### config.mk
export PLATFORM = ihp-sg13g2
export DESIGN_NAME = cam_bringup_seq
export DESIGN_NICKNAME = d
export VERILOG_FILES = /design/src/rtl/cam_bringup_seq.sv
export SDC_FILE = /design/constraint.sdc
export NUM_CORES = 1
export LEC_CHECK = 0
export BUFFER_PORTS_ARGS = -buffer_cell sg13g2_buf_2
export CORE_UTILIZATION = 35
export DETAILED_ROUTE_END_ITERATION = 10
export GPL_TIMING_DRIVEN = 0
export PLACE_DENSITY_LB_ADDON = 0.12
export SETUP_SLACK_MARGIN = 0.2
export SYNTH_ARGS = -nofsm -noshare
export SYNTH_HDL_FRONTEND = slang
export SYNTH_SLANG_ARGS = --single-unit
### constraint.sdc
create_clock -name clk_50 -period 1.75 [get_ports clk_50]
set_clock_uncertainty 0.05 [all_clocks]
set_input_delay 0.0875 -clock clk_50 [delete_from_list [all_inputs] [get_ports clk_50]]
set_output_delay 0.0875 -clock clk_50 [all_outputs]
set_load 0.02 [all_outputs]
### src/rtl/cam_bringup_seq.sv
// cam_bringup_seq: OV7670 power-up/config sequencer (clk_50, rst; start/stop/cfg_done/cfg_err in; pwdn/resetn/xclk_en/cfg_start/capture_en/ready/fault/state out); CAM_RETRY_EN enables config retries
module cam_bringup_seq #(
  parameter int T_RESET_CYC = 50000,
  parameter int T_SETTLE_CYC = 50000,
  parameter int T_CFG_TIMEOUT_CYC = 5000000,
  parameter int MAX_RETRY = 3
) (
  input logic clk_50,
  input logic rst,
  input logic start,
  input logic stop,
  input logic cfg_done,
  input logic cfg_err,
  output logic cam_pwdn,
  output logic cam_resetn,
  output logic xclk_en,
  output logic cfg_start,
  output logic capture_en,
  output logic ready,
  output logic fault,
  output logic [2:0] state
);
  typedef enum logic [2:0] {
    IDLE = 3'd0, POWER = 3'd1, SETTLE = 3'd2, CONFIG = 3'd3, RUN = 3'd4, FAULT = 3'd5
  } st_t;
  localparam int T1 = T_RESET_CYC > T_SETTLE_CYC ? T_RESET_CYC : T_SETTLE_CYC;
  localparam int TMAX = T1 > T_CFG_TIMEOUT_CYC ? T1 : T_CFG_TIMEOUT_CYC;
  localparam int CW = $clog2(TMAX) + 1;
  st_t st, nxt, fail_st;
  logic [CW-1:0] cnt;
  logic done, fail;
  assign state = st;
  always_comb begin
    done = st == CONFIG && cnt != '0 && cfg_done && !cfg_err;
    fail = st == CONFIG && cnt != '0 && (cfg_err || (!cfg_done && cnt == CW'(T_CFG_TIMEOUT_CYC - 1)));
    nxt = st;
    case (st)
      IDLE, FAULT: nxt = start ? POWER : st;
      POWER: nxt = cnt == CW'(T_RESET_CYC - 1) ? SETTLE : POWER;
      SETTLE: nxt = cnt == CW'(T_SETTLE_CYC - 1) ? CONFIG : SETTLE;
      CONFIG: nxt = fail ? fail_st : done ? RUN : CONFIG;
      RUN: nxt = RUN;
      default: nxt = IDLE;
    endcase
    if (stop) nxt = IDLE;
  end
`ifdef CAM_RETRY_EN
  localparam int RW = $clog2(MAX_RETRY + 1) + 1;
  logic [RW-1:0] retry;
  assign fail_st = retry < RW'(MAX_RETRY) ? POWER : FAULT;
  always_ff @(posedge clk_50) begin
    if (rst || nxt == IDLE || (nxt == RUN && st != RUN)) retry <= '0;
    else if (fail && retry < RW'(MAX_RETRY)) retry <= retry + 1'b1;
  end
`else
  assign fail_st = FAULT;
`endif
  always_ff @(posedge clk_50) begin
    if (rst) begin
      st <= IDLE;
      cnt <= '0;
      cam_pwdn <= 1'b1;
      cam_resetn <= 1'b0;
      xclk_en <= 1'b0;
      cfg_start <= 1'b0;
      capture_en <= 1'b0;
      ready <= 1'b0;
      fault <= 1'b0;
    end else begin
      st <= nxt;
      cnt <= nxt != st ? '0 : cnt + CW'(cnt != '1);
      cam_pwdn <= nxt == IDLE || nxt == FAULT;
      cam_resetn <= nxt == SETTLE || nxt == CONFIG || nxt == RUN;
      xclk_en <= nxt == POWER || nxt == SETTLE || nxt == CONFIG || nxt == RUN;
      cfg_start <= nxt == CONFIG && st != CONFIG;
      capture_en <= nxt == RUN;
      ready <= nxt == RUN;
      fault <= nxt == FAULT;
    end
  end
endmodule

==> impl_metrics.toml, run 1 <==
[outcome]
status = "completed"

[synthesis]
syn_inst = 217
synth_area_leaders = "dfrbpq_1 (45%), nor2_2 (6.0%), nand4_1 (5.1%), xor2_1 (4.8%), xnor2_1 (3.2%)"
synth_cell_types = 32
yosysTopAreaCell = "dfrbpq_1"
ys.flop_type = "dfrbpq_1"
syn-mean-instance-area_sq_um = 16.6
synth.most_common_cell = "dfrbpq_1"
syn_area_sq_um = 3610
ys_seq_area_frac = 0.448
ys_warn_count = 1
synth_seq_cells = 33
netlist.area_leader.share = 0.448
synthTopCellsByCount = "dfrbpq_1 (33), nor2_2 (20), nand4_1 (17)"

[finish]
synthToLayoutAreaGrowth_pct = 30.8
final_nets = 322
layout-drive-gt1-share = 0.280
design_area_sq_um = 4720
antenna_cells = 0

[detailed_routing]
wl_metal4_microns = 170
route.detailed.wl_per_inst_microns = 21.5
drc_errors = 0
drtPass1Iterations = 4
wirelength_metal2_microns = 3510
wirelength_microns = 6890
via_count = 1798
antenna_left = 0
dr_wl_metal3_microns = 3210
avgViaCountPerCell = 5.60
drtIter0Drc = 73

[timing]
rsz0062_at_grt = "yes"
drv_fanout = 0
period_needed_ns = 1.65
finalCritPeriodShare = 0.943
setup_viol = 0
fmax_mhz = 606
slew_headroom = 0.889
worstMarginPinSlew_ns = 0.279
finalHoldViolCount = 0
finalMaxSlewViolations = 0

[setup_path]
cp-start-kind = "flop"
critPathKind = "flop to flop"
crit_required_ns = 1.81
reg2regPathDepth = 11
endpoint_kind = "flop"
timing.rr.start = "cnt[10]"
reg2reg_slack_ns = 0.1
arrival_ns = 1.71
r2r_end = "fault"
critPathMaxFanout = 3

[clock_tree]
cts_inserted_buffers = 9
clock_tree.buffer_depth = 2
clock_sink_count = 33
htree_levels = 3
cts_root_buffer = "buf_4"
cts_tree = "done"
clk_pin_slew_worst_paths_ns = 0.04
clock_latency_ns = 0.22

[global_route]
grt_usage = 0.0535
antenna_found_initial = 0
globalRouteOverflowTotal = 0
grt_pass1_vias = 1812
grt_max_degree = 9
grt_pass1_wl_microns = 10800

[die]
die-area_sq_um = 18700
die_h_microns = 137
initial_core_util = 0.363
n_tap_cell = 0
io_pins = 16
fp.coreArea_sq_um = 9950
rows = 26
die_w_microns = 137

[power]
p_leak_nw = 351
cellPowerDensity_nw_per_um2 = 329
peakVddDrop_mv = 3.34
total_power_w = 0.00155

[placement]
post_dp_cell_area_sq_um = 4020
port_buffers = 15
dp_hpwl_microns = 4790
place_congestion = 0.436

[run]
max-cap-violations = 0

[hold_path]
whs_endpoint = "state[0]"
hold_path_class = "primary input to flop"
min-delay-start = "stop"
hold_depth = 4
==> critical path: stages, from the launching register on <==
cell	delay, ns
dfrbpq_2	0.20
or4_2	0.26
or4_1	0.21
o21ai_1	0.13
buf_1	0.10
buf_1	0.06
buf_1	0.06
buf_2	0.08
buf_8	0.07
nor2b_2	0.12
a21o_1	0.11
and2_1	0.08
==> worst max-delay path by stage <==
| stage | from | to | slack (ns) | cells past startpoint |
|---|---|---|---|---|
| after CTS | cnt[17] | fault | 0.18 | 11 |
| after global routing | cnt[10] | fault | 0.008 | 11 |
| final | cnt[10] | fault | 0.1 | 11 |
| after floorplan | cnt[16] | cnt[20] | 0.22 | 8 |
| after detailed placement | cnt[21] | cnt[12] | -0.29 | 9 |
| after global placement | cnt[21] | cnt[15] | 0.002 | 8 |
==> layout make-up <==
class,instances,area [sq um]
flip-flops and latches,33,1630
inverters,11,59.9
fillers,599,5230
plain buffers,8,154
tie cells,33,240
clock inverters,7,38.1
multi-input cells,164,1840
clock buffers,9,131
repair buffers,56,630
==> per-layer routing <==
layer / up-vias / global-route usage / part of all wire
Metal2: 805 / 0.127 / 0.51
Metal5: - / 0 / 0
Metal1: 956 / - / -
Metal3: 37 / 0.0909 / 0.47
Metal4: 0 / 0 / 0.025
==> state kept, by name, summed over array words and instances, names as in the netlist <==
| register | cells |
|---|---|
| cnt | 24 |
| xclk_en | 1 |
| cam_pwdn | 1 |
| ready | 1 |
| cam_resetn | 1 |
| cfg_start | 1 |
| fault | 1 |
| state | 3 |
==> layout by cell type, fill, tap and decap left out, types with 7 or more instances in the layout <==
master,synthesis,routed
a21oi_1,11,8
buf_1,3,27
buf_2,2,26
buf_4,0,10
dfrbpq_1,33,26
dfrbpq_2,0,7
inv_1,11,18
nand2_1,12,10
nand3_1,8,8
nand4_1,17,17
nor2_1,13,10
nor2_2,20,23
o21ai_1,11,11
tiehi,1,33
xnor2_1,8,8
xor2_1,12,12
==> metrics by stage <==
| stage | util | std cells | setup TNS, ns | worst slack (ns) | hold slack (ns) |
|---|---|---|---|---|---|
| 6_report | 0.474 | 321 | 0 | 0.0996 | 0.119 |
| 5_1_grt | 0.474 | 321 | 0 | 0.00773 | 0.119 |
| 4_1_cts | 0.459 | 311 | 0 | 0.175 | 0.105 |
| 3_5_place_dp | 0.404 | 270 | -4.53 | -0.290 | 0.214 |
| 3_3_place_gp | 0.400 | 264 | 0 | 0.00195 | 0.216 |
| 2_1_floorplan | - | 249 | 0 | 0.224 | 0.0902 |
==> logic make-up (layout without fill, tap and decap cells) <==
| kind of cell | after synthesis | in the layout | share of synthesized area |
|---|---|---|---|
| flops | 33 | 33 | 0.448 |
| mux | 2 | 2 | 0.0111 |
| xor+xnor | 20 | 20 | 0.0804 |
| compound gates | 29 | 29 | 0.0804 |
| other cells | 1 | 33 | 0.00201 |
| simple gates | 113 | 113 | 0.319 |
| buf+inv | 19 | 91 | 0.0593 |
==> power by group <==
group / switching (W) / internal (W)
clock network: 0.000195 / 0.000200
registers: 0.00000440 / 0.00103
logic: 0.0000602 / 0.0000681
total: 0.000259 / 0.00129
==> timing repair <==
action | in CTS | in global routing
setup buffers | 24 | 10
hold endpoints to repair | 1 | 0
pin swaps | 34 | 12
resized for setup | 27 | 10
endpoints found under the setup margin | 30 | 32
hold buffers | 1 | 0
(Power assumes the default switching activity.)
==> run 2: changes to the inputs <==
--- a/config.mk
+++ b/config.mk
@@ -10,7 +10,6 @@
 export DETAILED_ROUTE_END_ITERATION = 10
 export GPL_TIMING_DRIVEN = 0
 export PLACE_DENSITY_LB_ADDON = 0.12
-export SETUP_SLACK_MARGIN = 0.2
 export SYNTH_ARGS = -nofsm -noshare
 export SYNTH_HDL_FRONTEND = slang
 export SYNTH_SLANG_ARGS = --single-unit
==> constraint.sdc (replaced) <==
create_clock -name clk_50 -period 1.9 [get_ports clk_50]
set_clock_uncertainty 0.05 [all_clocks]
set_input_delay 0.095 -clock clk_50 [delete_from_list [all_inputs] [get_ports clk_50]]
set_output_delay 0.095 -clock clk_50 [all_outputs]
set_load 0.02 [all_outputs]
==> run 2 against run 1 <==
Worst setup slack worse by 0.031 ns. Via count is 7.7% lower. Critical path depth is 2 lower. Fmax is 9.9% lower. Largest power group unchanged. Count of clock-buffer cells in the layout stayed put. Power is 10% lower. Clock power is 8.1% lower. Worst hold slack better by 0.015 ns.
==> impl_metrics.toml, run 2 (synthesized netlist as in run 1, its figures left out) <==
[clock_tree]
htree_levels = 3
cts_inserted_buffers = 9
clock_tree.buffer_depth = 2
clock_latency_ns = 0.23
cts_tree = "done"
cts_root_buffer = "buf_4"
clock_sink_count = 33
clk_pin_slew_worst_paths_ns = 0.04

[setup_path]
critical_path.max_stage_delay_ns = 0.28
critPathMaxFanout = 8
cpMostUsedCell = "or4_1"
arrival_ns = 1.88
crit_required_ns = 1.95
slowest_stage = "or4_2"
timing.rr.start = "cnt[16]"
endpoint_kind = "flop"
reg2regPathDepth = 9
reg2reg_slack_ns = 0.07
critPathKind = "flop to flop"
cp-start-kind = "flop"
r2r_end = "cnt[9]"
worstPathCellList = "or4_2 -> or4_1 -> o21ai_1 -> a221oi_1 -> or4_1 -> buf_8 -> buf_16 -> buf_2 -> nor2_2"

[global_route]
grt_pass1_vias = 1708
antenna_found_initial = 0
grt_usage = 0.0495
globalRouteOverflowTotal = 0
grt_pass1_wl_microns = 9970
grt_max_degree = 9

[power]
p_int_w = 0.00116
cellPowerDensity_nw_per_um2 = 324
swShare = 0.166
peakVddDrop_mv = 2.69
p_leak_nw = 368
p_clk_frac = 0.260
comb_power_share = 0.061
seqPwrFrac = 0.679
p_sw_w = 0.000231
total_power_w = 0.00140

[finish]
final_cell_mix = "tiehi (33), dfrbpq_1 (32), buf_2 (21), nor2_2 (21), inv_1 (18)"
fill_cells = 625
largest_reg_flops = 24
final_nets = 297
synthToLayoutAreaGrowth_pct = 19.3
antenna_cells = 0
utilization = 0.433
layout-drive-gt1-share = 0.216
regMostFlops = "cnt"
final_cells = 296
design_area_sq_um = 4310
final_common_cell = "tiehi"

[timing]
finalSetupTns_ns = 0
setup_viol = 0
slew_headroom = 0.881
finalCritPeriodShare = 0.964
period_needed_ns = 1.83
drv_fanout = 0
finalHoldViolCount = 0
finalMaxSlewViolations = 0
worstMarginPinSlew_ns = 0.298
fmax_mhz = 546

[detailed_routing]
wirelength_metal2_microns = 3230
via_count = 1660
antenna_left = 0
route.detailed.wl_per_inst_microns = 21.2
wl_metal4_microns = 79
drtIter0Drc = 61
avgViaCountPerCell = 5.61
dr_wl_metal3_microns = 2970
drtPass1Iterations = 4
wirelength_microns = 6280
drc_errors = 0

[die]
initial_core_util = 0.363
n_tap_cell = 0
die_w_microns = 137
die_h_microns = 137
fp.coreArea_sq_um = 9950
rows = 26
die-area_sq_um = 18700
io_pins = 16

[run]
max-cap-violations = 0

[hold_path]
hold_path_class = "primary input to flop"
hold_depth = 3
min-delay-start = "stop"
whs_endpoint = "state[1]"

[outcome]
status = "completed"

[placement]
dp_hpwl_microns = 4790
port_buffers = 15
post_dp_cell_area_sq_um = 4020
dp_cells = 270
place_congestion = 0.436
-- run 2: cell types whose count changed in the layout (fill, tap and decap cells not counted), sizes merged --
cell	previous run	this run
buf	72	47
-- run 2: layout make-up --
type,count,area [sq um],share of cell area
Timing Repair Buffer,31,269,0.0623
Clock inverter,7,38.1,0.00884
Buffer,8,154,0.0358
Sequential cell,33,1620,0.376
Tie cell,33,240,0.0556
Multi-Input combinational cell,164,1800,0.418
Clock buffer,9,131,0.0303
Inverter,11,59.9,0.0139
-- run 2: worst max-delay path, delay by kind of cell (launching register included) --
family | cells | cell delay, ns
AND/OR/NAND/NOR | 4 | 0.83
buffers and inverters | 3 | 0.34
flip-flops | 1 | 0.21
AO/OA/AOI/OAI | 2 | 0.28
-- run 2: power by group through the flow --
| stage | logic (W) | clock network (W) | registers (W) |
|---|---|---|---|
| floorplan | 0.0000564 | 0 | 0.000960 |
| global placement | 0.0000770 | 0 | 0.000960 |
| detailed placement | 0.0000805 | 0 | 0.000959 |
| CTS | 0.0000829 | 0.000380 | 0.000947 |
| global route | 0.0000932 | 0.000410 | 0.000947 |
| finish | 0.0000847 | 0.000363 | 0.000948 |
-- run 2: metrics by stage --
stage	hold WS (ns)	setup WS, ns
final	0.133	0.0690
after floorplan	0.0977	0.374
after global routing	0.139	-0.0235
after detailed placement	0.221	-0.140
after CTS	0.106	0.0493
after global placement	0.223	0.152
-- run 2: layer usage --
layer,share of wire,GRT usage
Metal2,0.51,0.116
Metal3,0.47,0.0854
Metal4,0.013,0
Metal5,0,0
-- run 2: worst max-delay path by stage --
stage,endpoint,slack (ns),from,cells after the start
after floorplan,cnt[20],0.37,cnt[16],8
after global placement,cnt[15],0.15,cnt[21],8
after detailed placement,cnt[12],-0.14,cnt[21],9
after CTS,cnt[16],0.05,cnt[10],9
after global routing,cnt[13],-0.02,cnt[16],9
final,cnt[9],0.07,cnt[16],9
-- run 2: what timing repair did --
action | in CTS | in global routing
resized for setup | 2 | 6
setup endpoints to repair | 16 | 16
hold buffers | 1 | 0
endpoints found under the hold margin | 1 | 0
pin swaps | 1 | 5
setup buffers | 2 | 7
==> run 3: changes to the inputs <==
--- a/config.mk
+++ b/config.mk
@@ -10,6 +10,7 @@
 export DETAILED_ROUTE_END_ITERATION = 10
 export GPL_TIMING_DRIVEN = 0
 export PLACE_DENSITY_LB_ADDON = 0.12
+export REMOVE_ABC_BUFFERS = 1
 export SYNTH_ARGS = -nofsm -noshare
 export SYNTH_HDL_FRONTEND = slang
 export SYNTH_SLANG_ARGS = --single-unit
==> run 3 against run 2 <==
Flip-flop and latch count did not move. Worst hold slack got worse by 0.0077 ns. Fmax rose by 4.7%. Global-route usage rose by 0.15 points. Final cell count fell by 2.4%. Power fell by 0.30%. Non-clock buffer count fell by 7. Final area fell by 3.5%. Sequential share of layout area rose by 1.3 points. Critical endpoint is now cnt[4]. Largest cell class unchanged.
==> impl_metrics.toml, run 3 (synthesized netlist as in run 1, its figures left out) <==
[outcome]
status = "completed"

[die]
io_pins = 16
fp.coreArea_sq_um = 9950
initial_core_util = 0.363
die_h_microns = 137
rows = 26
die_w_microns = 137
die-area_sq_um = 18700
n_tap_cell = 0

[power]
comb_power_share = 0.053
cellPowerDensity_nw_per_um2 = 335
p_leak_nw = 371
p_int_w = 0.00115
swShare = 0.170
peakVddDrop_mv = 2.44
seqPwrFrac = 0.680
p_sw_w = 0.000237
p_clk_frac = 0.267
total_power_w = 0.00139

[detailed_routing]
drc_errors = 0
avgViaCountPerCell = 5.76
drtIter0Drc = 112
route.detailed.wl_per_inst_microns = 21.9
wirelength_metal2_microns = 3260
dr_wl_metal3_microns = 2960
antenna_left = 0
wl_metal4_microns = 92
wirelength_microns = 6330
via_count = 1664
drtPass1Iterations = 4

[global_route]
grt_use_metal3 = 0.0836
antenna_found_initial = 0
gr-usage-metal4 = 0
grt_max_degree = 9
grt_use_metal2 = 0.125
grt_pass1_wl_microns = 10200
globalRouteOverflowTotal = 0
grt_pass1_vias = 1676
grt_usage = 0.0510
busiest_layer = "Metal2"

[timing]
worstMarginPinSlew_ns = 0.352
finalHoldViolCount = 0
slew_headroom = 0.859
period_needed_ns = 1.75
drv_fanout = 0
setup_viol = 0
finalCritPeriodShare = 0.920
holdWs_ns = 0.126
finalMaxSlewViolations = 0
finalSetupTns_ns = 0
fmax_mhz = 572
rsz0062_at_grt = "no"
worst_slack_ns = 0.152

[setup_path]
timing.rr.start = "cnt[0]"
reg2regPathDepth = 9
critPathMaxFanout = 8
critPathKind = "flop to flop"
crit_required_ns = 1.96
arrival_ns = 1.80
r2r_end = "cnt[4]"
endpoint = "cnt[4]"
crit_start = "cnt[0]"
cp-start-kind = "flop"
reg2reg_slack_ns = 0.15
endpoint_kind = "flop"

[clock_tree]
clock_sink_count = 33
clock_tree.buffer_depth = 2
clock_latency_ns = 0.23
clk_pin_slew_worst_paths_ns = 0.04
cts_inserted_buffers = 9
cts_tree = "done"
htree_levels = 3
cts_root_buffer = "buf_4"

[hold_path]
hold_path_class = "primary input to flop"
min-delay-start = "stop"

[placement]
dp_hpwl_microns = 4680
port_buffers = 15
place_congestion = 0.436
dpl_worst_slack_ns = -0.102

[finish]
antenna_cells = 0
final_cell_mix = "dfrbpq_1 (33), tiehi (33), nor2_2 (20)"
largest_reg_flops = 24
final_nets = 290
regMostFlops = "cnt"
synthToLayoutAreaGrowth_pct = 15.1
layout-drive-gt1-share = 0.190

[run]
max-cap-violations = 0
## run 3: worst min-delay path by stage
stage	endpoint	slack, ns	cells after the start
final	state[1]	0.13	3
after global routing	state[1]	0.12	3
after CTS	state[1]	0.11	3
after detailed placement	state[0]	0.23	2
after global placement	state[0]	0.23	2
after floorplan	state[0]	0.1	1
## run 3: timing repair
item,in CTS,in global routing
pin swaps,2,4
endpoints found under the setup margin,22,22
hold buffers,1,0
resized for setup,3,5
setup buffers,3,5
hold endpoints to repair,1,0
cloned,0,0
## run 3: cell type report
cell class / count / area (sq um)
repair buffers: 32 / 299
clock buffers: 9 / 131
fillers: 649 / 5800
clock inverters: 7 / 38.1
inverters: 11 / 59.9
flip-flops and latches: 33 / 1620
tie cells: 33 / 240
multi-input cells: 164 / 1770
## run 3: critical path, stage by stage (launching register included)
cell and delay, ns:
dfrbpq_1 0.17, buf_1 0.13, buf_4 0.12, or4_1 0.18
or4_1 0.18, o21ai_1 0.16, a221oi_1 0.13, or4_1 0.29
buf_4 0.14, nor2_1 0.07
## run 3: metrics by stage
stage,util,cell area [sq um],cells
floorplan,-,3690,241
global placement,0.384,3820,256
detailed placement,0.391,3890,265
CTS,0.412,4100,285
global route,0.418,4160,289
finish,0.418,4160,289
## run 3: per-layer routing
metal,part of all wire,vias to the layer above
Metal1,-,894
Metal2,0.52,739
Metal3,0.47,27
Metal4,0.015,4
Metal5,0.00095,-
## run 3: power groups by stage
stage	sequential [W]	clock [W]	combinational (W)
finish	0.000946	0.000372	0.0000732
detailed placement	0.000958	0	0.0000652
CTS	0.000946	0.000388	0.0000681
floorplan	0.000962	0	0.0000373
global placement	0.000963	0	0.0000558
global route	0.000945	0.000423	0.0000821
